## config.mk

```make
export PLATFORM = asap7
export DESIGN_NAME = motor_bridge_driver
export DESIGN_NICKNAME = d
export VERILOG_FILES = /design/src/rtl/motor_bridge_driver_pkg.sv /design/src/rtl/motor_bridge_driver_bridge_leg.sv /design/src/rtl/motor_bridge_driver.sv
export SDC_FILE = /design/constraint.sdc
export NUM_CORES = 1
export LEC_CHECK = 0
export BUFFER_PORTS_ARGS = -buffer_cell BUFx2_ASAP7_75t_R
export CORE_ASPECT_RATIO = 1.2
export CORE_MARGIN = 3
export CORE_UTILIZATION = 35
export CORNER = BC
export DETAILED_ROUTE_END_ITERATION = 6
export SLEW_MARGIN = 20
export SYNTH_ARGS = -nofsm -noshare
export SYNTH_HDL_FRONTEND = slang
export SYNTH_HIERARCHICAL = 1
export SYNTH_MINIMUM_KEEP_SIZE = 0
export SYNTH_SLANG_ARGS = --single-unit
```

## constraint.sdc

```tcl
# times in ps, capacitances in fF
create_clock -name clk -period 260 [get_ports clk]
set_clock_uncertainty 5 [all_clocks]
set_input_delay 13 -clock clk [delete_from_list [all_inputs] [get_ports clk]]
set_output_delay 13 -clock clk [all_outputs]
set_load 0.5 [all_outputs]
```

## src/rtl/motor_bridge_driver_pkg.sv

```systemverilog
// Shared types and constants for the motor H-bridge gate driver.
package motor_bridge_driver_pkg;

    // Width of the per-leg dead-time counter (covers DEAD_CYCLES up to 15).
    localparam int CNT_W = 4;

    // Per-leg switching state.
    typedef enum logic [2:0] {
        IDLE    = 3'd0,
        LOW     = 3'd1,
        DT_RISE = 3'd2,
        HIGH    = 3'd3,
        DT_FALL = 3'd4
    } leg_state_e;

    // Counter preload so that a dead-time state lasts exactly dead_cycles clocks.
    function automatic logic [CNT_W-1:0] dead_load(input int dead_cycles);
        return CNT_W'(dead_cycles - 1);
    endfunction

endpackage

```

## src/rtl/motor_bridge_driver_bridge_leg.sv

```systemverilog
// One half-bridge leg: registers its PWM command, sequences the two gates
// through dead-time states, and drives hi/lo straight from flops.
module bridge_leg
    import motor_bridge_driver_pkg::*;
#(
    parameter int DEAD_CYCLES = 2
)
(
    input  logic       i_clk,
    input  logic       i_rst,
    input  logic       i_stop,
    input  logic       i_pwm,
    output logic       o_hi,
    output logic       o_lo,
    output leg_state_e o_state
);

    localparam logic [CNT_W-1:0] LOAD = dead_load(DEAD_CYCLES);

    logic             r_pwm_q;
    leg_state_e       r_state;
    leg_state_e       w_state_nxt;
    logic [CNT_W-1:0] r_cnt;
    logic [CNT_W-1:0] w_cnt_nxt;
    logic             r_hi;
    logic             r_lo;
    logic             w_hi_nxt;
    logic             w_lo_nxt;

    // State register: PWM sample, FSM state, dead-time counter and gate flops.
    always_ff @(posedge i_clk) begin
        if (i_rst) begin
            r_pwm_q <= 1'b0;
            r_state <= IDLE;
            r_cnt   <= '0;
            r_hi    <= 1'b0;
            r_lo    <= 1'b0;
        end else begin
            r_pwm_q <= i_pwm;
            r_state <= w_state_nxt;
            r_cnt   <= w_cnt_nxt;
            r_hi    <= w_hi_nxt;
            r_lo    <= w_lo_nxt;
        end
    end

    // Next-state and counter logic; a stop request beats every other transition.
    always_comb begin
        w_state_nxt = r_state;
        w_cnt_nxt   = r_cnt;
        if (i_stop) begin
            w_state_nxt = IDLE;
            w_cnt_nxt   = '0;
        end else begin
            case (r_state)
                // Always pass through a dead time before the low side closes.
                IDLE: begin
                    w_state_nxt = DT_FALL;
                    w_cnt_nxt   = LOAD;
                end
                LOW: begin
                    if (r_pwm_q) begin
                        w_state_nxt = DT_RISE;
                        w_cnt_nxt   = LOAD;
                    end
                end
                HIGH: begin
                    if (!r_pwm_q) begin
                        w_state_nxt = DT_FALL;
                        w_cnt_nxt   = LOAD;
                    end
                end
                // Abort back to LOW if the command drops: the high side never opened.
                DT_RISE: begin
                    if (!r_pwm_q) begin
                        w_state_nxt = LOW;
                        w_cnt_nxt   = '0;
                    end else if (r_cnt == '0) begin
                        w_state_nxt = HIGH;
                    end else begin
                        w_cnt_nxt = r_cnt - CNT_W'(1);
                    end
                end
                // Return to HIGH if the command comes back: the low side never closed.
                DT_FALL: begin
                    if (r_pwm_q) begin
                        w_state_nxt = HIGH;
                        w_cnt_nxt   = '0;
                    end else if (r_cnt == '0) begin
                        w_state_nxt = LOW;
                    end else begin
                        w_cnt_nxt = r_cnt - CNT_W'(1);
                    end
                end
                default: begin
                    w_state_nxt = IDLE;
                    w_cnt_nxt   = '0;
                end
            endcase
        end
    end

    // Gate decode from the next state, so the gate flops track the state flop.
    always_comb begin
        w_hi_nxt = (w_state_nxt == HIGH);
        w_lo_nxt = (w_state_nxt == LOW);
    end

    assign o_hi    = r_hi;
    assign o_lo    = r_lo;
    assign o_state = r_state;

endmodule

```

## src/rtl/motor_bridge_driver.sv

```systemverilog
// Dual half-bridge gate driver: two dead-time protected legs plus a sticky
// overcurrent latch that shuts both legs down until reset.
module motor_bridge_driver
    import motor_bridge_driver_pkg::*;
#(
    parameter int DEAD_CYCLES = 2
)
(
    input  logic       clk,
    input  logic       rst,
    input  logic       en,
    input  logic       fault_in,
    input  logic       lpwm,
    input  logic       rpwm,
    output logic       l_hi,
    output logic       l_lo,
    output logic       r_hi,
    output logic       r_lo,
    output logic       fault,
    output leg_state_e o_dbg_l_state,
    output leg_state_e o_dbg_r_state
);

    logic r_fault;
    logic w_stop;

    // Fault latch: sets on a sampled fault_in, clears only on reset.
    always_ff @(posedge clk) begin
        if (rst) begin
            r_fault <= 1'b0;
        end else if (fault_in) begin
            r_fault <= 1'b1;
        end
    end

    // The raw flag is included so the gates open on the same edge the latch sets.
    assign w_stop = ~en | fault_in | r_fault;
    assign fault  = r_fault;

    bridge_leg #(.DEAD_CYCLES(DEAD_CYCLES)) u_left (
        .i_clk   (clk),
        .i_rst   (rst),
        .i_stop  (w_stop),
        .i_pwm   (lpwm),
        .o_hi    (l_hi),
        .o_lo    (l_lo),
        .o_state (o_dbg_l_state)
    );

    bridge_leg #(.DEAD_CYCLES(DEAD_CYCLES)) u_right (
        .i_clk   (clk),
        .i_rst   (rst),
        .i_stop  (w_stop),
        .i_pwm   (rpwm),
        .o_hi    (r_hi),
        .o_lo    (r_lo),
        .o_state (o_dbg_r_state)
    );

endmodule
```

# Word level (Yosys, flattened, before mapping)
# Index checks and enable logic that the tools add are counted.
[op_classes]
add_sub_neg = 2
n_eq_ne = 16
mux = 28
bitwise = 3
reduce_logical = 7
[ops]
columns = ["cell", "count"]
rows = [
  ["$mux 3", 14],
  ["$mux 4", 10],
  ["$pmux 4 s5", 2],
  ["$pmux 3 s5", 2],
  ["$eq 3x2->1 const B", 6],
  ["$eq 3x1->1 const B", 4],
  ["$logic_not 4->1", 2],
  ["$sub 4x1->4 const B", 2],
  ["$eq 3x3->1 const B", 2],
  ["$logic_not 3->1", 2],
  ["$ne 2x1->1 const B", 2],
  ["$ne 2x2->1 const B", 2],
  ["$reduce_and 2->1", 2],
  ["$or 1x1->1", 2],
  ["$reduce_or 2->1", 1],
  ["$not 1->1", 1],
]
[totals]
ff_bits = 21
inputBits = 6

# Depth between registers and ports, before layout
# Gate-level depths: netlist of the first run.
[logic_depth]
ltp_word = 6
depth_mapped = 6
mapped_depth_nobuf = 6

# Hierarchy
# The synthesis of the first run kept the hierarchy.
[modules_own_cells]
columns = ["mod", "instances", "cells_each", "area_per_inst_um2", "seq_area_each_um2"]
rows = [
  ["bridge_leg at u_right", 1, 71, 9.112, 2.916],
  ["bridge_leg at u_left", 1, 68, 8.573, 2.916],
  ["motor_bridge_driver", 1, 6, 0.671, 0.292],
]

# Least setup slack after synthesis of the first run
# No wires, ideal clock.
[synth_path]
path_type = "reg2reg"
from = "register r_fault (netlist: fault)"
to = "register u_left.r_cnt[2]"
setup_time_ps = 15.3
arrival_time_ps = 147.6
required_ps = 239.7
path_slack_ps = 92.1
path_stages_with_launch = 7
synth_period_minus_slack_ps = 167.9
path_cell_list = "DFFHQNx1 > INVx4 > OR3x2 > NOR2x1 > OA211x2 > AND3x1 > AO22x1"
[synth_between]
elab_chain_cells = 2
[synth_lines]
columns = ["element", "line_no", "source"]
rows = [
  ["from (decl)", "motor_bridge_driver.sv:24", "logic r_fault;"],
  ["from (signal assigned)", "motor_bridge_driver.sv:30", "r_fault <= 1'b0;"],
  ["from (signal assigned)", "motor_bridge_driver.sv:32", "r_fault <= 1'b1;"],
  ["$or 1x1->1", "motor_bridge_driver.sv:37", "assign w_stop = ~en | fault_in | r_fault;"],
  ["via w_stop", "motor_bridge_driver.sv:25", "logic w_stop;"],
  ["$reduce_or 2->1 (no line)", "-", ""],
  ["to (signal assigned)", "motor_bridge_driver_bridge_leg.sv:41", "r_cnt <= w_cnt_nxt;"],
  ["to (decl)", "motor_bridge_driver_bridge_leg.sv:23", "logic [CNT_W-1:0] r_cnt;"],
]
# The timed path passes the listed nets, and every way through them passes these cells.
# A chain may end at the register's enable or synchronous reset.

# Worst setup path after layout of the first run
[layout_path]
from = "register u_right.r_state[2] (netlist: u_right/o_state[2])"
to = "register u_right.r_lo (netlist: u_right/o_lo)"
[layout_between]
elab_chain_cells = 5
word_cells_on_any_way = 14
[layout_lines]
columns = ["element", "line_no", "source"]
rows = [
  ["from (decl)", "motor_bridge_driver_bridge_leg.sv:21", "leg_state_e r_state;"],
  ["from (signal assigned)", "motor_bridge_driver_bridge_leg.sv:40", "r_state <= w_state_nxt;"],
  ["$mux 3, on equally long branches", "motor_bridge_driver_bridge_leg.sv:89, motor_bridge_driver_bridge_leg.sv:78", ""],
  ["$mux 3, on equally long branches", "motor_bridge_driver_bridge_leg.sv:86, motor_bridge_driver_bridge_leg.sv:75", ""],
  ["$pmux 3 s5 (*)", "motor_bridge_driver_bridge_leg.sv:55", "case (r_state)"],
  ["$mux 3 (*)", "motor_bridge_driver_bridge_leg.sv:51", "if (i_stop) begin"],
  ["$eq 3x1->1 (*)", "motor_bridge_driver_bridge_leg.sv:106", "w_lo_nxt = (w_state_nxt == LOW);"],
  ["to (signal assigned)", "motor_bridge_driver_bridge_leg.sv:43", "r_lo <= w_lo_nxt;"],
  ["to (decl)", "motor_bridge_driver_bridge_leg.sv:26", "logic r_lo;"],
]
# Every way passes the cells marked *; elsewhere a longest branch is shown, timed or not.

==> results of run 1 <==
-- stage by stage --
step	cells	hold WS, ps	setup slack, ps	utilization, %
after floorplan	145	4.29	92.1	-
after global placement	211	21.8	79.7	40.8
after detailed placement	211	22.0	77.8	40.8
after CTS	225	0.797	80.9	42.9
after global routing	225	0.786	76.2	42.9
final	225	1.78	81.0	42.9
-- what timing repair did --
item,4_1_cts,5_1_grt
hold buffers,10,0
gates resized for setup,0,0
setup buffers,0,0
hold endpoints to repair,5,0
-- layer usage --
| layer | vias to the layer above | GRT usage, % |
|---|---|---|
| M1 | 529 | - |
| M2 | 635 | 4.17 |
| M3 | 50 | 4.45 |
| M4 | 8 | 1.69 |
| M5 | 0 | 0.547 |
| M6 | 0 | 0 |
| M7 | - | 0 |
-- worst reg2reg max path, delay by kind of cell (launching register included) --
family,cells,stage delay (ps)
flops,1,74
compound gates,3,55
xor+xnor,1,39
-- worst min path at each step --
stage | from | slack, ps | endpoint
finish | rst | 2 | u_right/o_state[1]
global placement | lpwm | 22 | u_left/r_pwm_q
global route | rst | 0.8 | u_left/o_state[1]
detailed placement | rpwm | 22 | u_right/r_pwm_q
floorplan | rst | 4 | u_left/o_state[1]
CTS | rst | 0.8 | u_left/o_state[1]
-- cells in the final DEF (no fill, tap or decap), types with 3 or more instances in the layout --
cell type	n
AO21x1	12
OA21x2	3
OR3x1	3
OA211x2	5
BUFx2	30
AND4x1	6
XNOR2x1	3
INVx1	19
AND2x2	12
DFFHQNx1	21
INVx2	3
AND2x4	4
AND3x1	13
NAND2x1	5
-- registers in the layout (all words and copies together) (netlist names) --
register and cells:
u_right/o_hi 1, u_left/r_pwm_q 1, u_left/o_state 3, u_left/o_lo 1, u_left/r_cnt 4, u_left/o_hi 1, fault 1, u_right/r_cnt 4
u_right/o_state 3, u_right/o_lo 1, u_right/r_pwm_q 1
-- cell type report --
cell class,count,area [µm²]
multi-input combinational,91,9.77
clock buffer,4,0.292
tap,56,1.63
fill,261,28.2
timing repair buffer,26,1.90
sequential,21,6.12
inverter,27,1.47
-- power groups by stage --
stage / combinational [mW] / clock [mW] / sequential (mW)
floorplan: 0.0228 / 0 / 0.130
global placement: 0.0217 / 0 / 0.133
detailed placement: 0.0220 / 0 / 0.133
CTS: 0.0253 / 0.0607 / 0.128
global route: 0.0265 / 0.0641 / 0.129
finish: 0.0252 / 0.0587 / 0.128
-- cells by family after synthesis --
| family | count (synthesis) | share of synthesized area, % |
|---|---|---|
| flip-flops | 21 | 33.4 |
| buffers and inverters | 33 | 13.4 |
| XOR/XNOR | 6 | 5.56 |
| AO/OA/AOI/OAI | 30 | 18.3 |
| AND/OR/NAND/NOR | 55 | 29.4 |
==> results.cfg, run 1 <==
[floorplanning]
die_height_um = 13.9
rows = 28
initial_core_util_pct = 37.2
chipWidth_um = 12.6
coreArea_um2 = 49.4
pin_count = 17
dieArea_um2 = 176

[worst_setup_path]
start_kind = register
timing.rr.end = u_right/o_lo
worstSetupStartpoint = u_right/o_state[2]
cp_data_required_time_ps = 284
r2r_cells = 4
cp_slowest_cell = DFFHQNx1
worstSetupPathType = reg2reg
critPathCapture = u_right/o_lo
r2r_start = u_right/o_state[2]
r2r_setup_slack_ps = 81
cp-end-kind = register
cp.depth = 4
critPathMaxStageDelay_ps = 74
path_cells = XOR2x2 > AO221x1 > AO21x2 > OA211x2
arrival_ps = 203
crit_family = flip-flops
critPathMaxFanout = 9
worst-path-buf-inv = 0

[pwr]
finalPower_mw = 0.212
power_frac_seq_pct = 60.4
combinationalPowerShare_pct = 11.9
cellLeakagePower_nw = 13.9
power_density_mw_per_mm2 = 10000
vdd_drop_max_mv = 2.31
swShare_pct = 25.3
p_sw_mw = 0.0538
p_clk_share_pct = 27.7
p_int_mw = 0.158

[clocking]
clock_sinks = 21
clk_pin_slew_ps = 27
tritoncts = done
clockBufferDepth = 2
cts-buffers-inserted = 3
worstSkewPairLatency_ps = 34
htreeDepth = 1
cts_root_buffer = BUFx2

[global_routing]
grt_remaining_overflow = 0
grt_pass1_wl_um = 519
grtUsageTotal_pct = 2.23
grt_max_degree = 12
grt_pass1_vias = 1162

[place]
dpl-instance-area_um2 = 20.2
dpl.hpwl_um = 253
place.gp.congestion = 0.483
io_buffer_count = 16

[finish]
syn2layout_area_growth_pct = 15.4
antennaDiodeCount = 0
design_area_um2 = 21.2
layout-drive-gt1-share_pct = 46.2
final_net_count = 176

[synth]
synth_top_cell_by_area = DFFHQNx1
synth_seq_area_share_pct = 33.4
synth-async-reset-ratio_pct = 0
yosysMostFrequentCell = DFFHQNx1
yosys.area.top_type_share_pct = 33.4
synth.net_count = 151
synth_common_cells = 21 x DFFHQNx1, 19 x INVx1, 13 x AND3x1, 12 x AND2x2, 12 x AO21x1
synth.avg_cell_area_um2 = 0.127
syn_area_um2 = 18.4
synth_cell_types = 34
synth-warning-count = 34
synthCells = 145
synth.top_cells.by_area = DFFHQNx1 33%, AND3x1 6.2%, AND2x2 5.7%, AO21x1 5.7%, INVx1 4.5%
synth-seq-cells = 21
synthFlopType = DFFHQNx1

[drt]
m3WireLength_um = 149
drtIter0Drc = 21
post_drt_via_cell_ratio = 5.43
routed-via-count = 1222
top_layer = M5
first_pass_iters = 3
finalWirelength_um = 321
drc = 0
wl_m2_um = 124
ant_nets = 0
drt-wirelength-per-cell_um = 1.43
wl_m4_um = 41

[sta]
setup_tns_ps = 0
drv_slew = 0
fmax_ghz = 5.59
finalSetupViolations = 0
final-hold-violation-count = 0
slew_headroom_pct = 74.6
rsz0062_at_grt = false
worst_pin_slew_ps = 81.4
min_period_over_period_pct = 68.8
min_period_ps = 179

[min_path]
worstHoldPathType = in2reg
hold_depth = 3

[outcome]
status = complete, no violations

[run]
cap_violations = 0
Note: power is estimated with default switching activity, not from simulation.
==> run 2: changes to the inputs <==
==> constraint.sdc (replaced) <==
# times in ps, capacitances in fF
create_clock -name clk -period 140 [get_ports clk]
set_clock_uncertainty 5 [all_clocks]
set_input_delay 7 -clock clk [delete_from_list [all_inputs] [get_ports clk]]
set_output_delay 7 -clock clk [all_outputs]
set_load 0.5 [all_outputs]
==> run 2 against run 1 <==
Net effect:
- the run now ends with negative setup slack unresolved
- power increased by 120%
- highest routed layer unchanged
- wire length increased by 17%
- combinational power increased to 3.1 times the previous value
- sequential share of layout area decreased by 5.5 points
- via count increased by 16%
- cell area increased by 24%
- cell count increased by 19%
- first-iteration DRC count decreased by 9.5%
- worst setup slack got worse by 110 ps
==> results.cfg, run 2 (same netlist as run 1, synthesis figures left out) <==
[outcome]
status = complete, but fails checks
violations = negative setup slack

[clocking]
cts_root_buffer = BUFx2
worstSkewPairLatency_ps = 36
htreeDepth = 1
tritoncts = done
clk_pin_slew_ps = 29
cts-buffers-inserted = 3
clock_sinks = 21
clockBufferDepth = 2

[place]
io_buffer_count = 16
post-place-ws_ps = -28.8
dpl.hpwl_um = 292
place.gp.congestion = 0.484

[finish]
final_cell_mix = 35 x BUFx3, 24 x BUFx2, 19 x DFFHQNx1
final_net_count = 219
layout-drive-gt1-share_pct = 59.4
largestRegisters = u_left/r_cnt x4, u_right/r_cnt x4
final_common_cell = BUFx3
antennaDiodeCount = 0
fillers = 251
syn2layout_area_growth_pct = 43.4

[drt]
ant_nets = 0
routed-via-count = 1421
drtIter0Drc = 19
drt-wirelength-per-cell_um = 1.40
post_drt_via_cell_ratio = 5.30
finalWirelength_um = 374
drc = 0
first_pass_iters = 2

[worst_setup_path]
cp_data_required_time_ps = 164
critPathMaxFanout = 3
path_cells = INVx4 > OR3x2 > NOR2x2 > OA211x2 > AND3x1 > AO22x1
cp-end-kind = register
worstSetupPathType = reg2reg
arrival_ps = 189
r2r_setup_slack_ps = -25
critPathMaxStageDelay_ps = 47
cp_slowest_cell = DFFHQNx1
start_kind = register

[global_routing]
grt_pass1_vias = 1393
grt_pass1_wl_um = 630
grt_remaining_overflow = 0
grt_max_degree = 13
grtUsageTotal_pct = 2.70

[sta]
drv_slew = 0
final-hold-violation-count = 0
fin_ws_ps = -25.3
fmax_ghz = 6.05
slew_headroom_pct = 88.5
worst_pin_slew_ps = 36.9
min_period_over_period_pct = 118
rsz0062_at_grt = true
min_period_ps = 165
finalSetupViolations = 19

[min_path]
worstHoldPathType = in2reg

[pwr]
finalPower_mw = 0.463
power_density_mw_per_mm2 = 17600
cellLeakagePower_nw = 21.0
vdd_drop_max_mv = 3.98

[floorplanning]
chipWidth_um = 12.6
rows = 28
dieArea_um2 = 176
coreArea_um2 = 49.4
pin_count = 17
initial_core_util_pct = 37.2
die_height_um = 13.9

[run]
cap_violations = 0
run 2: cell count changes in the layout (fill, tap and decap cells not counted), sizes merged:
cell  change
BUF      +43
run 2: metrics by stage:
step | cell area (µm²) | instances | TNS, ps | hold WS, ps | util (%)
floorplan | 18.5 | 145 | -235 | -2.76 | -
global placement | 23.8 | 248 | -297 | 15.9 | 48.3
detailed placement | 23.8 | 248 | -312 | 16.2 | 48.3
CTS | 25.9 | 267 | -263 | 2.16 | 52.3
global route | 26.3 | 268 | -343 | 1.94 | 53.3
finish | 26.3 | 268 | -263 | 2.46 | 53.3
run 2: path summary, 6_finish.rpt:
check / from / end / cells past startpoint
setup / recovery: fault / u_left/r_cnt[2] / 6
setup reg to reg: fault / u_left/r_cnt[2] / 6
hold reg to reg: u_left/r_cnt[1] / u_left/r_cnt[1] / 2
hold / removal: rst / u_right/r_cnt[3] / 4
run 2: area by class of cell:
| class | instances | area [µm²] | share of cell area, % |
|---|---|---|---|
| Timing Repair Buffer | 69 | 6.49 | 24.6 |
| Multi-Input combinational cell | 91 | 10.1 | 38.4 |
| Inverter | 27 | 1.50 | 5.70 |
| Clock buffer | 4 | 0.452 | 1.72 |
| Tap cell | 56 | 1.63 | 6.20 |
| Sequential cell | 21 | 6.15 | 23.4 |
run 2: power by group:
group,switching (mW),internal (mW)
combinational,0.0318,0.0455
sequential,0.00373,0.229
clock,0.0753,0.0776
total,0.111,0.352
run 2: worst max-delay path, delay by kind of cell, from the launching register on:
family	cells	cell delay (ps)
buffers and inverters	1	6
DFF	1	47
AOI/OAI and AO/OA	2	40
and+or+nand+nor	3	60
run 2: repair_timing:
action / in CTS / in global routing
gates cloned: 0 / 0
endpoints found under the setup margin: 19 / 22
pin swaps: 14 / 5
resized for setup: 10 / 10
setup buffers: 6 / 2
hold buffers: 9 / 0
hold endpoints to repair: 6 / 0
run 2: metal layers:
metal | track usage [%] | vias to the layer above | wire (µm)
M4 | 1.54 | 14 | 39
M1 | - | 612 | -
M3 | 5.88 | 59 | 195
M2 | 4.87 | 736 | 131
M6 | 0 | 0 | 0
M7 | 0 | - | 0
M5 | 0.752 | 0 | 7
==> run 3: changes to the inputs <==
--- a/config.mk
+++ b/config.mk
@@ -6,11 +6,16 @@
 export NUM_CORES = 1
 export LEC_CHECK = 0
 export BUFFER_PORTS_ARGS = -buffer_cell BUFx2_ASAP7_75t_R
+export CELL_PAD_IN_SITES_DETAIL_PLACEMENT = 1
+export CELL_PAD_IN_SITES_GLOBAL_PLACEMENT = 1
 export CORE_ASPECT_RATIO = 1.2
 export CORE_MARGIN = 3
 export CORE_UTILIZATION = 35
 export CORNER = BC
+export CTS_CLUSTER_SIZE = 12
 export DETAILED_ROUTE_END_ITERATION = 6
+export PLACE_DENSITY_LB_ADDON = 0.1
+export RECOVER_POWER = 25
 export SLEW_MARGIN = 20
 export SYNTH_ARGS = -nofsm -noshare
 export SYNTH_HDL_FRONTEND = slang
==> run 3 against run 2 <==
Net effect:
- the flow still finishes with violations (negative setup slack)
- non-clock buffer count unchanged
- clock power about the same
- utilization grew 0.059 points
- critical endpoint is now u_left/r_cnt[1]
==> results.cfg, run 3 (same netlist as run 1, synthesis figures left out) <==
[place]
dpl.hpwl_um = 341
dpl-instance-area_um2 = 23.3
place.gp.congestion = 0.500
place_inst = 243
io_buffer_count = 16
post-place-ws_ps = -30.7

[global_routing]
grt-busiest-layer = M3
grt_max_degree = 13
gr-usage-m3_pct = 6.70
grtUsageTotal_pct = 3.04
grt_pass1_wl_um = 701
grt_remaining_overflow = 0
grtUsagem4_pct = 1.83
use_m2_pct = 5.44
grt_pass1_vias = 1516

[worst_setup_path]
cp-end-kind = register
critPathMaxFanout = 4
cp_slowest_cell = DFFHQNx1
start_kind = register
worstSetupStartpoint = fault
worstSetupPathType = reg2reg
crit_family = simple AND/OR/NAND/NOR gates
r2r_start = fault
critPathMaxStageDelay_ps = 47
worst-path-buf-inv = 1
arrival_ps = 190
path_cells = INVx4 > OR3x2 > NOR2x2 > OA211x2 > AND3x1 > AO22x1
cp_data_required_time_ps = 164

[floorplanning]
die_height_um = 13.9
rows = 28
chipWidth_um = 12.6
coreArea_um2 = 49.4
initial_core_util_pct = 37.2
dieArea_um2 = 176
pin_count = 17

[finish]
syn2layout_area_growth_pct = 43.6
final_cell_mix = 36 x BUFx3, 23 x BUFx2, 18 x INVx1, 18 x DFFHQNx1
design_area_um2 = 26.4
layout-drive-gt1-share_pct = 59.9
final_net_count = 219
antennaDiodeCount = 0
largestRegisters = u_left/r_cnt x4, u_right/r_cnt x4
fin_cells = 268
final_common_cell = BUFx3

[pwr]
finalPower_mw = 0.463
power_density_mw_per_mm2 = 17600
cellLeakagePower_nw = 21.3
vdd_drop_max_mv = 3.85

[clocking]
cts-buffers-inserted = 3
tritoncts = done
worstSkewPairLatency_ps = 36
cts_root_buffer = BUFx2
htreeDepth = 1
clock_sinks = 21
clockBufferDepth = 2
clk_pin_slew_ps = 29

[sta]
fin_ws_ps = -25.5
worst_pin_slew_ps = 37.3
drv_slew = 0
finalSetupViolations = 21
final-hold-violation-count = 0
min_period_ps = 166
slew_headroom_pct = 88.3
setup_tns_ps = -297
rsz0062_at_grt = true
min_period_over_period_pct = 118
fmax_ghz = 6.04

[outcome]
status = complete, but fails checks
violations = negative setup slack

[run]
cap_violations = 0

[drt]
drt-wirelength-per-cell_um = 1.63
ant_nets = 0
finalWirelength_um = 436
drc = 0
routed-via-count = 1434
drtIter0Drc = 22
first_pass_iters = 3
post_drt_via_cell_ratio = 5.35

[min_path]
worstHoldPathType = in2reg
hold_start = fault_in
==> run 3: cell types whose count changed in the layout (fill, tap and decap cells not counted) <==
cell      before  now
BUFx2         24   23
BUFx3         35   36
DFFHQNx1      19   18
DFFHQNx2       2    3
==> run 3: layout make-up <==
class,count,area [µm²]
Timing Repair Buffer,69,6.50
Tap cell,56,1.63
Inverter,27,1.50
Fill cell,360,23.0
Sequential cell,21,6.17
Multi-Input combinational cell,91,10.1
Clock buffer,4,0.452
==> run 3: path summary, 6_finish.rpt <==
path                 endpoint  slack, ps  cells after the start
max           u_left/r_cnt[1]        -26                      6
min                     fault          4                      4
min reg2reg  u_right/r_cnt[1]         47                      2
max reg2reg   u_left/r_cnt[1]        -26                      6
==> run 3: per-stage QoR <==
stage | hold slack, ps | util [%]
after floorplan | -2.76 | -
after global placement | 16.0 | 47.3
after detailed placement | 16.1 | 47.3
after CTS | 2.85 | 52.7
after global routing | 3.27 | 53.4
final | 3.56 | 53.4
==> run 3: power by group <==
part,leakage (nW),switching [mW],internal (mW)
sequential,3.57,0.00560,0.229
combinational,17.4,0.0299,0.0439
clock,0.359,0.0772,0.0778
==> run 3: worst min-delay path, stage by stage <==
cell and delay [ps]:
BUFx2 11, BUFx2 13, BUFx2 12, OA21x2 15
==> run 3: metal layers <==
| layer | share of wire [%] | wire length, µm |
|---|---|---|
| M7 | 0 | 0 |
| M2 | 36 | 159 |
| M6 | 0 | 0 |
| M5 | 1.4 | 6 |
| M4 | 8.9 | 39 |
| M3 | 53 | 231 |
==> run 3: repair_timing <==
item	CTS	global route
pin swaps	24	9
hold buffers	9	0
setup buffers	11	5
endpoints found under the setup margin	21	24
resized for setup	21	4
endpoints found under the hold margin	5	0
gates cloned	0	0
